--- config.mk ---
export PLATFORM = ihp-sg13g2
export DESIGN_NAME = data_mem_responder
export DESIGN_NICKNAME = d
export VERILOG_FILES = /design/src/rtl/data_mem_pkg.sv /design/src/rtl/resp_word_ram.sv /design/src/rtl/data_mem_responder.sv
export SDC_FILE = /design/constraint.sdc
export NUM_CORES = 2
export LEC_CHECK = 0
export ABC_CLOCK_PERIOD_IN_PS = 1900
export CAP_MARGIN = 20
export CORE_ASPECT_RATIO = 1.2
export CORE_UTILIZATION = 55
export CTS_CLUSTER_SIZE = 8
export DETAILED_ROUTE_END_ITERATION = 10
export DONT_BUFFER_PORTS = 1
export PLACE_DENSITY = 0.81
export SLEW_MARGIN = 20
export SYNTH_ARGS = -nofsm -noshare
export SYNTH_HDL_FRONTEND = slang
export SYNTH_SLANG_ARGS = --single-unit
--- constraint.sdc ---
create_clock -name clk -period 1.9 [get_ports clk]
set_input_delay 0.285 -clock clk [delete_from_list [all_inputs] [get_ports clk]]
set_output_delay 0.285 -clock clk [all_outputs]
set_load 0.02 [all_outputs]
--- src/rtl/data_mem_pkg.sv ---
`default_nettype none
// +----------------------------------------------------------------------------+
// | Module      : data_mem_pkg                                                 |
// | Description : Shared state encoding, widths and address check for the     |
// |               data memory responder.                                       |
// | Revision    : 1.0 - initial release                                        |
// +----------------------------------------------------------------------------+
package data_mem_pkg;

  localparam int LAT_W  = 4;
  localparam int WORD_W = 32;

  typedef enum logic [1:0] {
    IDLE = 2'd0,
    WAIT = 2'd1,
    RESP = 2'd2
  } state_e;

  // The full 30-bit word index is compared so high addresses never alias into the array.
  function automatic logic addr_err(input logic [31:0] addr, input logic [31:0] depth);
    return (addr[1:0] != 2'b00) || ({2'b00, addr[31:2]} >= depth);
  endfunction

endpackage
`default_nettype wire

--- src/rtl/resp_word_ram.sv ---
`default_nettype none
// +----------------------------------------------------------------------------+
// | Module      : resp_word_ram                                                |
// | Description : Word storage with asynchronous read, synchronous write and   |
// |               asynchronous active-low clear of every word.                 |
// | Revision    : 1.0 - initial release                                        |
// +----------------------------------------------------------------------------+
module resp_word_ram #(
  parameter int DEPTH_WORDS = 64,
  parameter int WORD_W      = 32,
  parameter int AW          = 6
) (
  input  logic              clk_i,
  input  logic              clr_ni,
  input  logic              we_i,
  input  logic [AW-1:0]     addr_i,
  input  logic [WORD_W-1:0] wdata_i,
  output logic [WORD_W-1:0] rdata_o
);

  logic [WORD_W-1:0] mem_q [DEPTH_WORDS];

  always_ff @(posedge clk_i or negedge clr_ni) begin
    if (!clr_ni) begin
      for (int i = 0; i < DEPTH_WORDS; i++) begin
        mem_q[i] <= '0;
      end
    end else if (we_i) begin
      mem_q[addr_i] <= wdata_i;
    end
  end

  // Guards the read port when DEPTH_WORDS is not a power of two.
  assign rdata_o = (32'(addr_i) < 32'(DEPTH_WORDS)) ? mem_q[addr_i] : '0;

endmodule
`default_nettype wire

--- src/rtl/data_mem_responder.sv ---
`default_nettype none
// +----------------------------------------------------------------------------+
// | Module      : data_mem_responder                                           |
// | Description : Word-addressed data memory answering valid/ready load/store |
// |               requests after a programmable latency, flagging bad access. |
// | Revision    : 1.0 - initial release                                        |
// +----------------------------------------------------------------------------+
module data_mem_responder #(
  parameter int DEPTH_WORDS = 64,
  parameter int LATENCY     = 2     // legal range 0..15
) (
  input  logic        clk,
  input  logic        rst,
  input  logic        req_valid,
  output logic        req_ready,
  input  logic        req_write,
  input  logic [31:0] req_addr,
  input  logic [31:0] req_wdata,
  output logic        resp_valid,
  input  logic        resp_ready,
  output logic [31:0] resp_rdata,
  output logic        resp_err
);

  import data_mem_pkg::*;

  localparam int AW = (DEPTH_WORDS > 1) ? $clog2(DEPTH_WORDS) : 1;

  state_e             state_q;
  logic [LAT_W-1:0]   cnt_q;
  logic               write_q;
  logic [31:0]        addr_q;
  logic [WORD_W-1:0]  wdata_q;
  logic [WORD_W-1:0]  rdata_q;
  logic               err_q;

  logic               acc_err;
  logic               op_fire;
  logic               ram_we;
  logic [WORD_W-1:0]  ram_rdata;

  assign acc_err = addr_err(addr_q, 32'(DEPTH_WORDS));
  assign op_fire = (state_q == WAIT) && (cnt_q == '0);
  assign ram_we  = op_fire && write_q && !acc_err;

  resp_word_ram #(
    .DEPTH_WORDS (DEPTH_WORDS),
    .WORD_W      (WORD_W),
    .AW          (AW)
  ) u_ram (
    .clk_i   (clk),
    .clr_ni  (rst),
    .we_i    (ram_we),
    .addr_i  (addr_q[AW+1:2]),
    .wdata_i (wdata_q),
    .rdata_o (ram_rdata)
  );

  always_ff @(posedge clk or negedge rst) begin
    if (!rst) begin
      state_q <= IDLE;
      cnt_q   <= '0;
      write_q <= 1'b0;
      addr_q  <= '0;
      wdata_q <= '0;
      rdata_q <= '0;
      err_q   <= 1'b0;
    end else begin
      case (state_q)
        IDLE: begin
          if (req_valid) begin
            write_q <= req_write;
            addr_q  <= req_addr;
            wdata_q <= req_wdata;
            cnt_q   <= LAT_W'(LATENCY);
            state_q <= WAIT;
          end
        end
        WAIT: begin
          if (cnt_q != '0) begin
            cnt_q <= cnt_q - LAT_W'(1);
          end else begin
            err_q   <= acc_err;
            rdata_q <= (acc_err || write_q) ? '0 : ram_rdata;
            state_q <= RESP;
          end
        end
        RESP: begin
          if (resp_ready) begin
            rdata_q <= '0;
            err_q   <= 1'b0;
            state_q <= IDLE;
          end
        end
        default: begin
          state_q <= IDLE;
        end
      endcase
    end
  end

  // Handshake outputs decode the state register only; no input-to-output path.
  assign req_ready  = (state_q == IDLE);
  assign resp_valid = (state_q == RESP);
  assign resp_rdata = rdata_q;
  assign resp_err   = err_q;

endmodule
`default_nettype wire

--- ihp-sg13g2_excerpts/config.mk ---
# From ihp-sg13g2/config.mk (excerpt)
# A value set with ?= is a default, which the design's own settings replace.
export DONT_USE_CELLS += \
sg13g2_lgcp_1 \
sg13g2_sighold \
sg13g2_slgcp_1 \
sg13g2_dfrbp_2
export MIN_ROUTING_LAYER    ?= Metal2
export MAX_ROUTING_LAYER    ?= Metal5
--- ihp-sg13g2_excerpts/tech.lef ---
# From ihp-sg13g2/lef/sg13g2_tech.lef (excerpt)
LAYER Metal2
  TYPE ROUTING ;
  DIRECTION VERTICAL ;
  PITCH 0.48 ;
  WIDTH 0.20 ;
END Metal2
LAYER Metal3
  TYPE ROUTING ;
  DIRECTION HORIZONTAL ;
  PITCH 0.42 ;
  WIDTH 0.20 ;
END Metal3
LAYER Metal4
  TYPE ROUTING ;
  DIRECTION VERTICAL ;
  PITCH 0.48 ;
  WIDTH 0.20 ;
END Metal4
LAYER Metal5
  TYPE ROUTING ;
  DIRECTION HORIZONTAL ;
  PITCH 0.42 ;
  WIDTH 0.20 ;
END Metal5
# From ihp-sg13g2/lef/sg13g2_stdcell.lef (excerpt)
SITE CoreSite
  CLASS CORE ;
  SIZE 0.48 BY 3.78 ;
END CoreSite
--- ihp-sg13g2_excerpts/setRC.tcl ---
# From ihp-sg13g2/setRC.tcl (excerpt)
# Resistance in kohm and capacitance in pF, per um of wire. Final timing uses extracted values instead.
set_layer_rc -layer Metal2 -resistance 2.53519E-03 -capacitance 1.69121E-04
set_layer_rc -layer Metal3 -resistance 1.54329E-03 -capacitance 1.82832E-04
set_layer_rc -layer Metal4 -resistance 6.31424E-04 -capacitance 1.66454E-04
set_layer_rc -layer Metal5 -resistance 6.84051E-04 -capacitance 8.57431E-05
set_wire_rc -signal -resistance 2.07259E-03 -capacitance 1.73072E-04
set_wire_rc -clock -resistance 2.48603E-03 -capacitance 1.44812E-04
--- ihp-sg13g2_excerpts/cells.lib ---
/* Parts of the Liberty data used for synthesis and timing (excerpt, values as in the source).
   Cells: for some kinds of gate, the type with the most total area after synthesis. Some cells of
   the worst setup path after synthesis are included. Some of that path's arcs have their delay
   table, with only the index points near the path's slews and loads. Where several tables fit an
   arc's edges, the slowest sets its delay; tables that set no delay on this path are left out. The
   other tables are samples, cut to their first index points. Other cells, attributes and tables are
   omitted. */
/* ihp-sg13g2/lib/sg13g2_stdcell_typ_1p20V_25C.lib */
library (sg13g2_stdcell_typ_1p20V_25C) {
  delay_model : table_lookup;
  capacitive_load_unit (1,pf);
  leakage_power_unit : "1pW";
  time_unit : "1ns";
  voltage_unit : "1V";
  nom_temperature : 25;
  nom_voltage : 1.2;
  operating_conditions (sg13g2_stdcell_typ_1p20V_25C) {
    process : 1;
    temperature : 25;
    voltage : 1.2;
  }
  power_lut_template (POWER_7x7ds1) {
    variable_1 : input_transition_time;
    variable_2 : total_output_net_capacitance;
  }
  lu_table_template (TIMING_DELAY_7x7ds1) {
    variable_1 : input_net_transition;
    variable_2 : total_output_net_capacitance;
  }
  power_lut_template (passive_POWER_7x1ds1) {
    variable_1 : input_transition_time;
  }
  cell (sg13g2_a221oi_1) {
    area : 14.5152;
    pin (Y) {
      direction : "output";
      function : "!((A1*A2)+(B1*B2)+C1)";
      timing () {
        related_pin : "B1";
        timing_sense : negative_unate;
        timing_type : combinational;
        when : "(A1 * !A2 * B2 * !C1)";
        cell_rise (TIMING_DELAY_7x7ds1) {
          index_1 ("0.0186, 0.0966");
          index_2 ("0.001, 0.0234");
          values ( \
            "0.0954356, 0.296232", \
            "0.122105, 0.32595" \
          );
        }
      }
    }
    pin (A1) {
      direction : "input";
      capacitance : 0.00296655;
      rise_capacitance : 0.00294125;
      fall_capacitance : 0.00299185;
    }
    pin (A2) {
      direction : "input";
      capacitance : 0.00300247;
      rise_capacitance : 0.00305076;
      fall_capacitance : 0.00295419;
    }
    pin (B1) {
      direction : "input";
      capacitance : 0.00292453;
      rise_capacitance : 0.00291621;
      fall_capacitance : 0.00293285;
    }
    pin (B2) {
      direction : "input";
      capacitance : 0.00302059;
      rise_capacitance : 0.00308525;
      fall_capacitance : 0.00295594;
    }
    pin (C1) {
      direction : "input";
      capacitance : 0.0028559;
      rise_capacitance : 0.00293337;
      fall_capacitance : 0.00277843;
    }
  }
  cell (sg13g2_a22oi_1) {
    area : 10.8486;
    cell_leakage_power : 138.865;
    pin (Y) {
      direction : "output";
      function : "!((A1*A2)+(B1*B2))";
    }
    pin (A1) {
      direction : "input";
      capacitance : 0.00310361;
      rise_capacitance : 0.00308057;
      fall_capacitance : 0.00312665;
    }
    pin (A2) {
      direction : "input";
      capacitance : 0.00309569;
      rise_capacitance : 0.00314706;
      fall_capacitance : 0.00304433;
    }
    pin (B1) {
      direction : "input";
      capacitance : 0.00303787;
      rise_capacitance : 0.00317505;
      fall_capacitance : 0.0029007;
    }
    pin (B2) {
      direction : "input";
      capacitance : 0.00301539;
      rise_capacitance : 0.00307879;
      fall_capacitance : 0.002952;
    }
  }
  cell (sg13g2_buf_4) {
    area : 14.5152;
    pin (X) {
      direction : "output";
      function : "A";
      timing () {
        related_pin : "A";
        timing_sense : positive_unate;
        timing_type : combinational;
        cell_rise (TIMING_DELAY_7x7ds1) {
          index_1 ("0.0186, 0.0966, 0.174");
          index_2 ("0.001, 0.0936, 0.156");
          values ( \
            "0.0708627, 0.146472, 0.190494", \
            "0.112562, 0.189354, 0.233147", \
            "0.142069, 0.221334, 0.264958" \
          );
        }
      }
    }
    pin (A) {
      direction : "input";
      capacitance : 0.00370215;
      rise_capacitance : 0.0038592;
      fall_capacitance : 0.00354511;
    }
  }
  cell (sg13g2_buf_8) {
    area : 23.5872;
    pin (X) {
      direction : "output";
      function : "A";
      timing () {
        related_pin : "A";
        timing_sense : positive_unate;
        timing_type : combinational;
        cell_rise (TIMING_DELAY_7x7ds1) {
          index_1 ("0.0186, 0.0966, 0.174");
          index_2 ("0.001, 0.1872");
          values ( \
            "0.0558704, 0.128711", \
            "0.0936785, 0.167695", \
            "0.118276, 0.194256" \
          );
        }
      }
    }
    pin (A) {
      direction : "input";
      capacitance : 0.00856578;
      rise_capacitance : 0.00870885;
      fall_capacitance : 0.00842272;
    }
  }
  cell (sg13g2_dfrbpq_1) {
    area : 48.9888;
    cell_leakage_power : 510.516;
    pin (Q) {
      direction : "output";
      function : "IQ";
      timing () {
        related_pin : "CLK";
        timing_sense : non_unate;
        timing_type : rising_edge;
        cell_rise (TIMING_DELAY_7x7ds1) {
          index_1 ("0.0186, 0.0966");
          index_2 ("0.001, 0.0234, 0.039");
          values ( \
            "0.156312, 0.221556, 0.264872", \
            "0.193883, 0.259702, 0.303134" \
          );
        }
      }
    }
    pin (CLK) {
      direction : "input";
      capacitance : 0.00276968;
      rise_capacitance : 0.00296935;
      fall_capacitance : 0.00253673;
      internal_power () {
        rise_power (passive_POWER_7x1ds1) {
          index_1 ("0.0186, 0.0966");
          values ( \
            "0.0110468, 0.0106605" \
          );
        }
      }
    }
    pin (D) {
      direction : "input";
      capacitance : 0.00141962;
      rise_capacitance : 0.00140953;
      fall_capacitance : 0.00142972;
    }
    pin (RESET_B) {
      direction : "input";
      capacitance : 0.00508666;
      rise_capacitance : 0.00509659;
      fall_capacitance : 0.00507838;
    }
    ff (IQ,IQN) {
      clear : "RESET_B'";
      clocked_on : "CLK";
      next_state : "D";
    }
  }
  cell (sg13g2_mux2_1) {
    area : 18.144;
    cell_leakage_power : 246.339;
    pin (X) {
      direction : "output";
      function : "(!S*A0)+(S*A1)";
      internal_power () {
        related_pin : "S";
        rise_power (POWER_7x7ds1) {
          index_1 ("0.0186, 0.0966, 0.174");
          index_2 ("0.001, 0.0234, 0.039");
          values ( \
            "0.00907677, 0.00945737, 0.00948487", \
            "0.00898543, 0.00934673, 0.00940513", \
            "0.00895423, 0.00924473, 0.00930633" \
          );
        }
      }
    }
    pin (A0) {
      direction : "input";
      capacitance : 0.00278055;
      rise_capacitance : 0.00282301;
      fall_capacitance : 0.00273808;
    }
    pin (A1) {
      direction : "input";
      capacitance : 0.00288461;
      rise_capacitance : 0.0029269;
      fall_capacitance : 0.00284232;
    }
    pin (S) {
      direction : "input";
      capacitance : 0.00505031;
      rise_capacitance : 0.00509659;
      fall_capacitance : 0.00500403;
    }
  }
  cell (sg13g2_mux4_1) {
    area : 38.1024;
    pin (X) {
      direction : "output";
      function : "(A0*(!S0*!S1))+(A1*(S0*!S1))+(A2*(!S0*S1))+(A3*(S0*S1))";
      timing () {
        related_pin : "S0";
        timing_sense : negative_unate;
        timing_type : combinational;
        when : "(A2 * !A3 * S1)";
        cell_fall (TIMING_DELAY_7x7ds1) {
          index_1 ("0.0186, 0.0966");
          index_2 ("0.001, 0.0234");
          values ( \
            "0.194835, 0.275779", \
            "0.234428, 0.315231" \
          );
        }
      }
    }
    pin (A0) {
      direction : "input";
      capacitance : 0.0027824;
      rise_capacitance : 0.00282588;
      fall_capacitance : 0.00273892;
    }
    pin (A1) {
      direction : "input";
      capacitance : 0.00275974;
      rise_capacitance : 0.00280055;
      fall_capacitance : 0.00271894;
    }
    pin (A2) {
      direction : "input";
      capacitance : 0.00278105;
      rise_capacitance : 0.0028228;
      fall_capacitance : 0.0027393;
    }
    pin (A3) {
      direction : "input";
      capacitance : 0.00284281;
      rise_capacitance : 0.00288339;
      fall_capacitance : 0.00280222;
    }
    pin (S0) {
      direction : "input";
      capacitance : 0.00824878;
      rise_capacitance : 0.00983066;
      fall_capacitance : 0.0066669;
    }
    pin (S1) {
      direction : "input";
      capacitance : 0.00501805;
      rise_capacitance : 0.0050733;
      fall_capacitance : 0.0049628;
    }
  }
  cell (sg13g2_nor4_1) {
    area : 10.8864;
    pin (Y) {
      direction : "output";
      function : "!(A+B+C+D)";
      timing () {
        related_pin : "B";
        timing_sense : negative_unate;
        timing_type : combinational;
        cell_rise (TIMING_DELAY_7x7ds1) {
          index_1 ("0.0186, 0.0966");
          index_2 ("0.001, 0.0234");
          values ( \
            "0.110973, 0.377816", \
            "0.136035, 0.404107" \
          );
        }
      }
    }
    pin (A) {
      direction : "input";
      capacitance : 0.00298675;
      rise_capacitance : 0.0029524;
      fall_capacitance : 0.00302109;
    }
    pin (B) {
      direction : "input";
      capacitance : 0.003003;
      rise_capacitance : 0.00299387;
      fall_capacitance : 0.00301212;
    }
    pin (C) {
      direction : "input";
      capacitance : 0.00297233;
      rise_capacitance : 0.00298617;
      fall_capacitance : 0.00295848;
    }
    pin (D) {
      direction : "input";
      capacitance : 0.00283259;
      rise_capacitance : 0.00292446;
      fall_capacitance : 0.00274073;
    }
  }
  cell (sg13g2_o21ai_1) {
    area : 9.072;
    pin (Y) {
      direction : "output";
      function : "!((A1+A2)*B1)";
      timing () {
        related_pin : "A1";
        timing_sense : negative_unate;
        timing_type : combinational;
        cell_fall (TIMING_DELAY_7x7ds1) {
          index_1 ("0.0966, 0.174");
          index_2 ("0.001, 0.0234, 0.039");
          values ( \
            "0.0732122, 0.176555, 0.241735", \
            "0.089886, 0.206298, 0.274053" \
          );
        }
      }
    }
    pin (A1) {
      direction : "input";
      capacitance : 0.00337155;
      rise_capacitance : 0.00346418;
      fall_capacitance : 0.00327892;
    }
    pin (A2) {
      direction : "input";
      capacitance : 0.0033406;
      rise_capacitance : 0.00352754;
      fall_capacitance : 0.00315366;
    }
    pin (B1) {
      direction : "input";
      capacitance : 0.00320963;
      rise_capacitance : 0.00329962;
      fall_capacitance : 0.00311964;
    }
  }
}
**After elaboration in Yosys (flattened, before gate mapping)**

Index checks and enable logic that the tools add are counted.

- Bits in registers: 2152

- Multiplexer cells: 20
- Bitwise logic cells: 1
- $add $sub $neg: 1
- Equal/unequal tests: 6
- Magnitude comparators: 3
- Reductions and logical operators: 17

Operator list:

| operator | number |
|---|---|
| bitwise mux 2048 bit | 1 |
| binary-select mux 32 bit (select 6 bit) | 1 |
| demux 32 bit (select 6 bit) | 1 |
| 2-to-1 mux 32 bit | 6 |
| case mux 32 bit (2 select lines) | 1 |
| greater-or-equal comparator 30 x 7 -> 1 bit (second input constant) | 1 |
| AND reduction 3 bit | 3 |
| 2-to-1 mux 4 bit | 2 |
| case mux 4 bit (2 select lines) | 1 |
| greater-or-equal comparator 7 bit (second input constant) | 1 |
| less-than comparator 7 x 1 -> 1 bit (second input constant) | 1 |
| NOT 6 -> 7 bit | 1 |
| 2-to-1 mux 2 bit | 3 |
| case mux 2 bit (3 select lines) | 1 |
| nonzero test 2 bit | 3 |
| logical AND 1 bit | 4 |
| zero test 4 bit | 1 |
| inequality test 2 x 1 -> 1 bit (second input constant) | 2 |
| inequality test 2 bit (second input constant) | 2 |
| nonzero test 4 bit | 1 |
| subtractor 4 x 1 -> 4 bit (second input constant) | 1 |
| equality test 2 x 1 -> 1 bit (second input constant) | 1 |
| equality test 2 bit (second input constant) | 1 |
| zero test 2 bit | 1 |
| other kinds (5) | 7 |

**Logic depth before layout (Yosys ltp)**

- Word-level depth: 7
- Depth in mapped cells: 13

**Modules after synthesis**

Synthesis repeated with hierarchy kept, for this count alone.

- Cell total of the unflattened synthesis: 7351
- Area, all modules: 186674.8 um2

Modules (own cells, without submodules):

| module | instances | cells an instance | area an instance (um2) |
|---|---|---|---|
| resp_word_ram | 1 | 7025 | 179047.1 |
| data_mem_responder | 1 | 326 | 7627.7 |

**Worst setup path after synthesis**

No wires, ideal clock.

- Path kind: flip-flop to flip-flop
- Start point: register addr_q[2]
- End point: register rdata_q[9] (netlist: resp_rdata[9])
- Buffers on the path: 4
- Stages on the path, launching flop included: 10
- Slack: 0.436 ns
- Period minus slack after synthesis: 1.464 ns
- Arrival time: 1.341 ns
- Required time: 1.777 ns
- Cells stage by stage: dfrbpq_1 buf_8 buf_4 buf_2 buf_4 mux4_1 a221oi_1 o21ai_1 nor4_1 o21ai_1

- Longest elaborated chain between the ends: 7
- Elaborated cells between the ends (all ways): 10

Ends and longest elaborated chain:

| what | RTL line | text |
|---|---|---|
| from (decl) | data_mem_responder.sv:32 | `logic [31:0] addr_q;` |
| from (signal assigned) | data_mem_responder.sv:73 | `addr_q <= req_addr;` |
| branches (longest 4 deep; another with greater-or-equal comparator 30 x 7 -> 1 bit) | n/a |  |
| 2-to-1 mux 32 bit * | data_mem_responder.sv:84 | `rdata_q <= (acc_err \|\| write_q) ? '0 : ram_rdata;` |
| 2-to-1 mux 32 bit * | data_mem_responder.sv:80 | `if (cnt_q != '0) begin` |
| case mux 32 bit (2 select lines) * | data_mem_responder.sv:69 | `case (state_q)` |
| to (signal assigned) | data_mem_responder.sv:84 |  |
| to (decl) | data_mem_responder.sv:34 | `logic [WORD_W-1:0] rdata_q;` |

Every way passes the cells marked *. The select of a mux whose other input is x is not followed.
A chain may end at the register's enable or synchronous reset.

**Cells and area after synthesis, for the excerpt's cell types**

Cells by type:

| library cell | number | area (um2) |
|---|---|---|
| dfrbpq_1 | 2152 | 105423.9 |
| mux2_1 | 2552 | 46303.5 |
| a22oi_1 | 462 | 5012.1 |
| buf_8 | 157 | 3703.2 |
| mux4_1 | 94 | 3581.6 |
| a221oi_1 | 194 | 2815.9 |
| buf_4 | 161 | 2336.9 |
| o21ai_1 | 248 | 2249.9 |
| nor4_1 | 14 | 152.4 |
| other types (22) | 1302 | 14275.7 |
| total | 7336 | 185855.1 |

**Cell delays on the worst setup path before layout**

No wires, ideal clock.

- Path kind: flip-flop to flip-flop
- Launch clock arrival: 0.0000 ns

Arc by arc:

| library cell | arc | transitions | slew at the input (ns) | fanout | output load (pF) | arc delay (ns) | output arrival (ns) |
|---|---|---|---|---|---|---|---|
| dfrbpq_1 | CLK -> Q | rise -> rise | 0.0000 | 1 | 0.0087 | 0.1698 | 0.1698 |
| buf_8 | A -> X | rise -> rise | 0.0467 | 10 | 0.0352 | 0.0830 | 0.2527 |
| buf_4 | A -> X | rise -> rise | 0.0321 | 7 | 0.0207 | 0.0942 | 0.3469 |
| buf_2 | A -> X | rise -> rise | 0.0383 | 10 | 0.0497 | 0.1400 | 0.4869 |
| buf_4 | A -> X | rise -> rise | 0.1101 | 10 | 0.0794 | 0.1830 | 0.6700 |
| mux4_1 | S0 -> X | rise -> fall | 0.0948 | 1 | 0.0029 | 0.2405 | 0.9104 |
| a221oi_1 | B1 -> Y | fall -> rise | 0.0384 | 1 | 0.0035 | 0.1244 | 1.0348 |
| o21ai_1 | A1 -> Y | rise -> fall | 0.1145 | 1 | 0.0030 | 0.0866 | 1.1214 |
| nor4_1 | B -> Y | fall -> rise | 0.0482 | 1 | 0.0035 | 0.1506 | 1.2721 |
| o21ai_1 | A2 -> Y | rise -> fall | 0.1235 | 1 | 0.0014 | 0.0691 | 1.3412 |

- Arrival time: 1.3412 ns
- Required time: 1.7774 ns
- Slack: 0.4362 ns

==> results.sh <==
export IMPL_clock_skew_ns=0.03092
export IMPL_ios=104
export IMPL_drtIter0Drc=8123
export IMPL_ys_top_cells_by_count="mux2_1, dfrbpq_1, a22oi_1, buf_1, o21ai_1"
export IMPL_grt_max_degree=17
export IMPL_root_buffer="buf_16"
export IMPL_power_density_nw_per_um2=645.7
export IMPL_violations="fanout limit, setup timing"
export IMPL_clk_pin_slew_ns=0.02
export IMPL_dr_pass1_iters=5
export IMPL_synth_cell_type_count=31
export IMPL_clock_sinks=2152
export IMPL_multi_input_area_um2=66760
export IMPL_wl_per_cell_um=54.91
export IMPL_finalCritPeriodShare=1.038
export IMPL_ir_worst_vdd_mv=18.02
export IMPL_p_int_mw=105.5
export IMPL_num_vias=75000
export IMPL_synth_comb_area_leader="multiplexers"
export IMPL_chipWidth_um=565.7
export IMPL_ys_top_cells_by_area="dfrbpq_1, mux2_1, a22oi_1"
export IMPL_setup_ws_ns=-0.07273
export IMPL_overflow=0
export IMPL_ys_ff_latch=2152
export IMPL_setup_viol=121
export IMPL_synth_simple_area_share=0.02503
export IMPL_slew_limit_headroom=0.8637
export IMPL_rsz0062_at_grt="true"
export IMPL_yosys_warnings=1
export IMPL_reg2reg_depth=11
export IMPL_clock_fmax_ghz=0.5069
export IMPL_ctsLongestPathBuffers=4
export IMPL_worst_path_max_fanout=8
export IMPL_synth_nets=7405
export IMPL_synth_compound_area_share=0.06401
export IMPL_syn_avg_cell_area_um2=25.34
export IMPL_grt_total_usage=0.1580
export IMPL_syn2layout_area_growth_pct=17.13
export IMPL_drv_slew=0
export IMPL_n_fill_cell=13280
export IMPL_synth_top_area_frac=0.5672
export IMPL_final_net_count=8931
export IMPL_fin_cells=8900
export IMPL_clockPowerShare=0.315
export IMPL_worst_hold_path_type="in -> reg"
export IMPL_min_path_cells=2
export IMPL_leakage_nw=9674
export IMPL_drive_above_1_share=0.1655
export IMPL_grt_pass1_wl_um=673300
export IMPL_worstPathArrival_ns=2.29
export IMPL_status="finished with violations"
export IMPL_drv_fanout=1
export IMPL_drt_wl_total_um=488700
export IMPL_pwr_share_seq=0.451
export IMPL_fin_util=0.6464
export IMPL_numPortBuffers=0
export IMPL_rows=168
export IMPL_synth_top_area_cell="dfrbpq_1"
export IMPL_placed_cells=8402
export IMPL_synth_xor_area_share=0
export IMPL_die_h_um=671.8
export IMPL_p_sw_mw=35.10
export IMPL_muxShareOfSynthArea=0.2684
export IMPL_place_area_um2=196600
export IMPL_dp_worst_setup_slack_ns=-1.537
export IMPL_hpwl_um=353000
export IMPL_drc_errors=0
export IMPL_critPathLaunchType="input pin"
export IMPL_hold_viol=0
export IMPL_seq_area_frac_synth=0.5672
export IMPL_p_sw_frac=0.2497
export IMPL_syn_cell_area_um2=185900
export IMPL_clock_latency_ns=0.48
export IMPL_place_gp_congestion=0.5254
export IMPL_worst_pin_slew_ns=0.3417
export IMPL_first_global_vias=72140
export IMPL_p_comb_frac=0.234
export IMPL_max_cap_violations=0
export IMPL_core_area_um2=336800
export IMPL_antenna_found_initial=1
export IMPL_initial_core_util=0.5518
export IMPL_synth_ff_type="dfrbpq_1"
export IMPL_fin_area_um2=217700
export IMPL_viasPerCell=8.427
export IMPL_critPathCaptureType="asynchronous set/reset pin"
export IMPL_power_mw=140.6
export IMPL_seqCellArea_um2=105400
export IMPL_crit_required_ns=2.22
export IMPL_cts_buffers=350
export IMPL_yosysMostFrequentCell="mux2_1"
export IMPL_tap_cells=0
export IMPL_min_period_ns=1.973
export IMPL_postRouteAntennaNets=0
export IMPL_h_tree_depth=6
export IMPL_synthCells=7336
export IMPL_die_area_um2=380000
export IMPL_path_class="in -> async"
export IMPL_cts_tree="done"
-- layer usage --
| layer | up-vias | track usage | wire, um |
|---|---|---|---|
| Metal1 | 31860 | - | - |
| Metal5 | - | 0.002036 | 2683 |
| Metal4 | 176 | 0.03156 | 55620 |
| Metal2 | 37640 | 0.3789 | 230300 |
| Metal3 | 5328 | 0.2342 | 200100 |
-- repair_timing --
item	in CTS	in global routing
endpoints found under the hold margin	71	0
resized for setup	113	183
cloned	0	0
endpoints found under the setup margin	1610	750
hold buffers	67	0
pin swaps	35	130
setup buffers	7	40
-- final timing paths --
path,from,end,slack (ns)
max,rst,u_ram.mem_q[1351],-0.07
max in group clk,addr_q[2],resp_rdata[20],-0.07
min in group asynchronous,rst,u_ram.mem_q[1406],0.23
max reg2reg,addr_q[2],resp_rdata[20],-0.07
min,req_valid,addr_q[18],0.14
min reg2reg,u_ram.mem_q[641],u_ram.mem_q[641],0.31
-- power groups by stage --
stage               combinational [mW]  sequential, mW  clock, mW
global placement                  29.2            63.8          0
finish                            32.9            63.4       44.3
floorplan                         16.6            63.1          0
CTS                               30.5            63.3       43.8
global route                      34.0            63.4       45.5
detailed placement                29.7            63.8          0
-- critical path, cell delays in order --
cell and delay (ns):
buf_8 0.07, buf_1 0.21, buf_2 0.19, buf_4 0.17
buf_8 0.10, buf_2 0.14, buf_2 0.17, buf_8 0.11
buf_1 0.16, buf_2 0.16, buf_4 0.15, buf_2 0.17
buf_2 0.19
-- cell usage in the layout, fill, tap and decap left out, types with 3 or more instances in the layout --
cell / n
nand2_2: 42
nor2_2: 15
and3_1: 5
buf_16: 513
nor2b_1: 37
nor3_2: 4
buf_2: 284
inv_1: 15
a21oi_1: 169
nand2b_1: 46
nand3_1: 41
buf_4: 246
and3_2: 8
a21o_1: 16
o21ai_1: 248
mux4_1: 94
dlygate4sd3_1: 67
nand4_1: 24
and4_1: 8
nor3_1: 5
mux2_1: 2552
a221oi_1: 194
nor2b_2: 7
and2_2: 3
a21oi_2: 9
nand3b_1: 6
and2_1: 12
dfrbpq_2: 9
nor2_1: 135
nor4_1: 4
nor4_2: 14
a22oi_1: 462
dfrbpq_1: 2143
buf_8: 317
nand2_1: 119
buf_1: 1022
-- per-stage QoR --
step                       TNS, ns  hold WS, ns
after floorplan                  0       0.2967
after global routing        -2.816     0.006595
final                       -4.428       0.1432
after CTS                  -0.1083    0.0006795
after global placement    -1105.30       0.3067
after detailed placement  -1162.52       0.3077
-- layout make-up --
class,instances,share of cell area
multi-input combinational,4281,0.3067
sequential,2152,0.4843
timing repair buffer,2060,0.1275
antenna,1,0.00002500
clock buffer,389,0.08105
inverter,17,0.0004417
-- sequential cells by signal (all words and copies together) (netlist names) --
name and flops:
u_ram.mem_q 2048, addr_q 32, resp_rdata 32, wdata_q 32, cnt_q 4, state_q 2, resp_err 1, write_q 1
-- logic make-up (layout without fill, tap and decap cells) --
kind of cell           after synthesis  count (layout)
multiplexers                      2646            2646
flip-flops                        2152            2152
AO/OA/AOI/OAI                     1098            1098
buffers and inverters              903            2466
AND/OR/NAND/NOR                    537             537
other                                0               1
No activity file was read; power rests on OpenSTA's default activity.
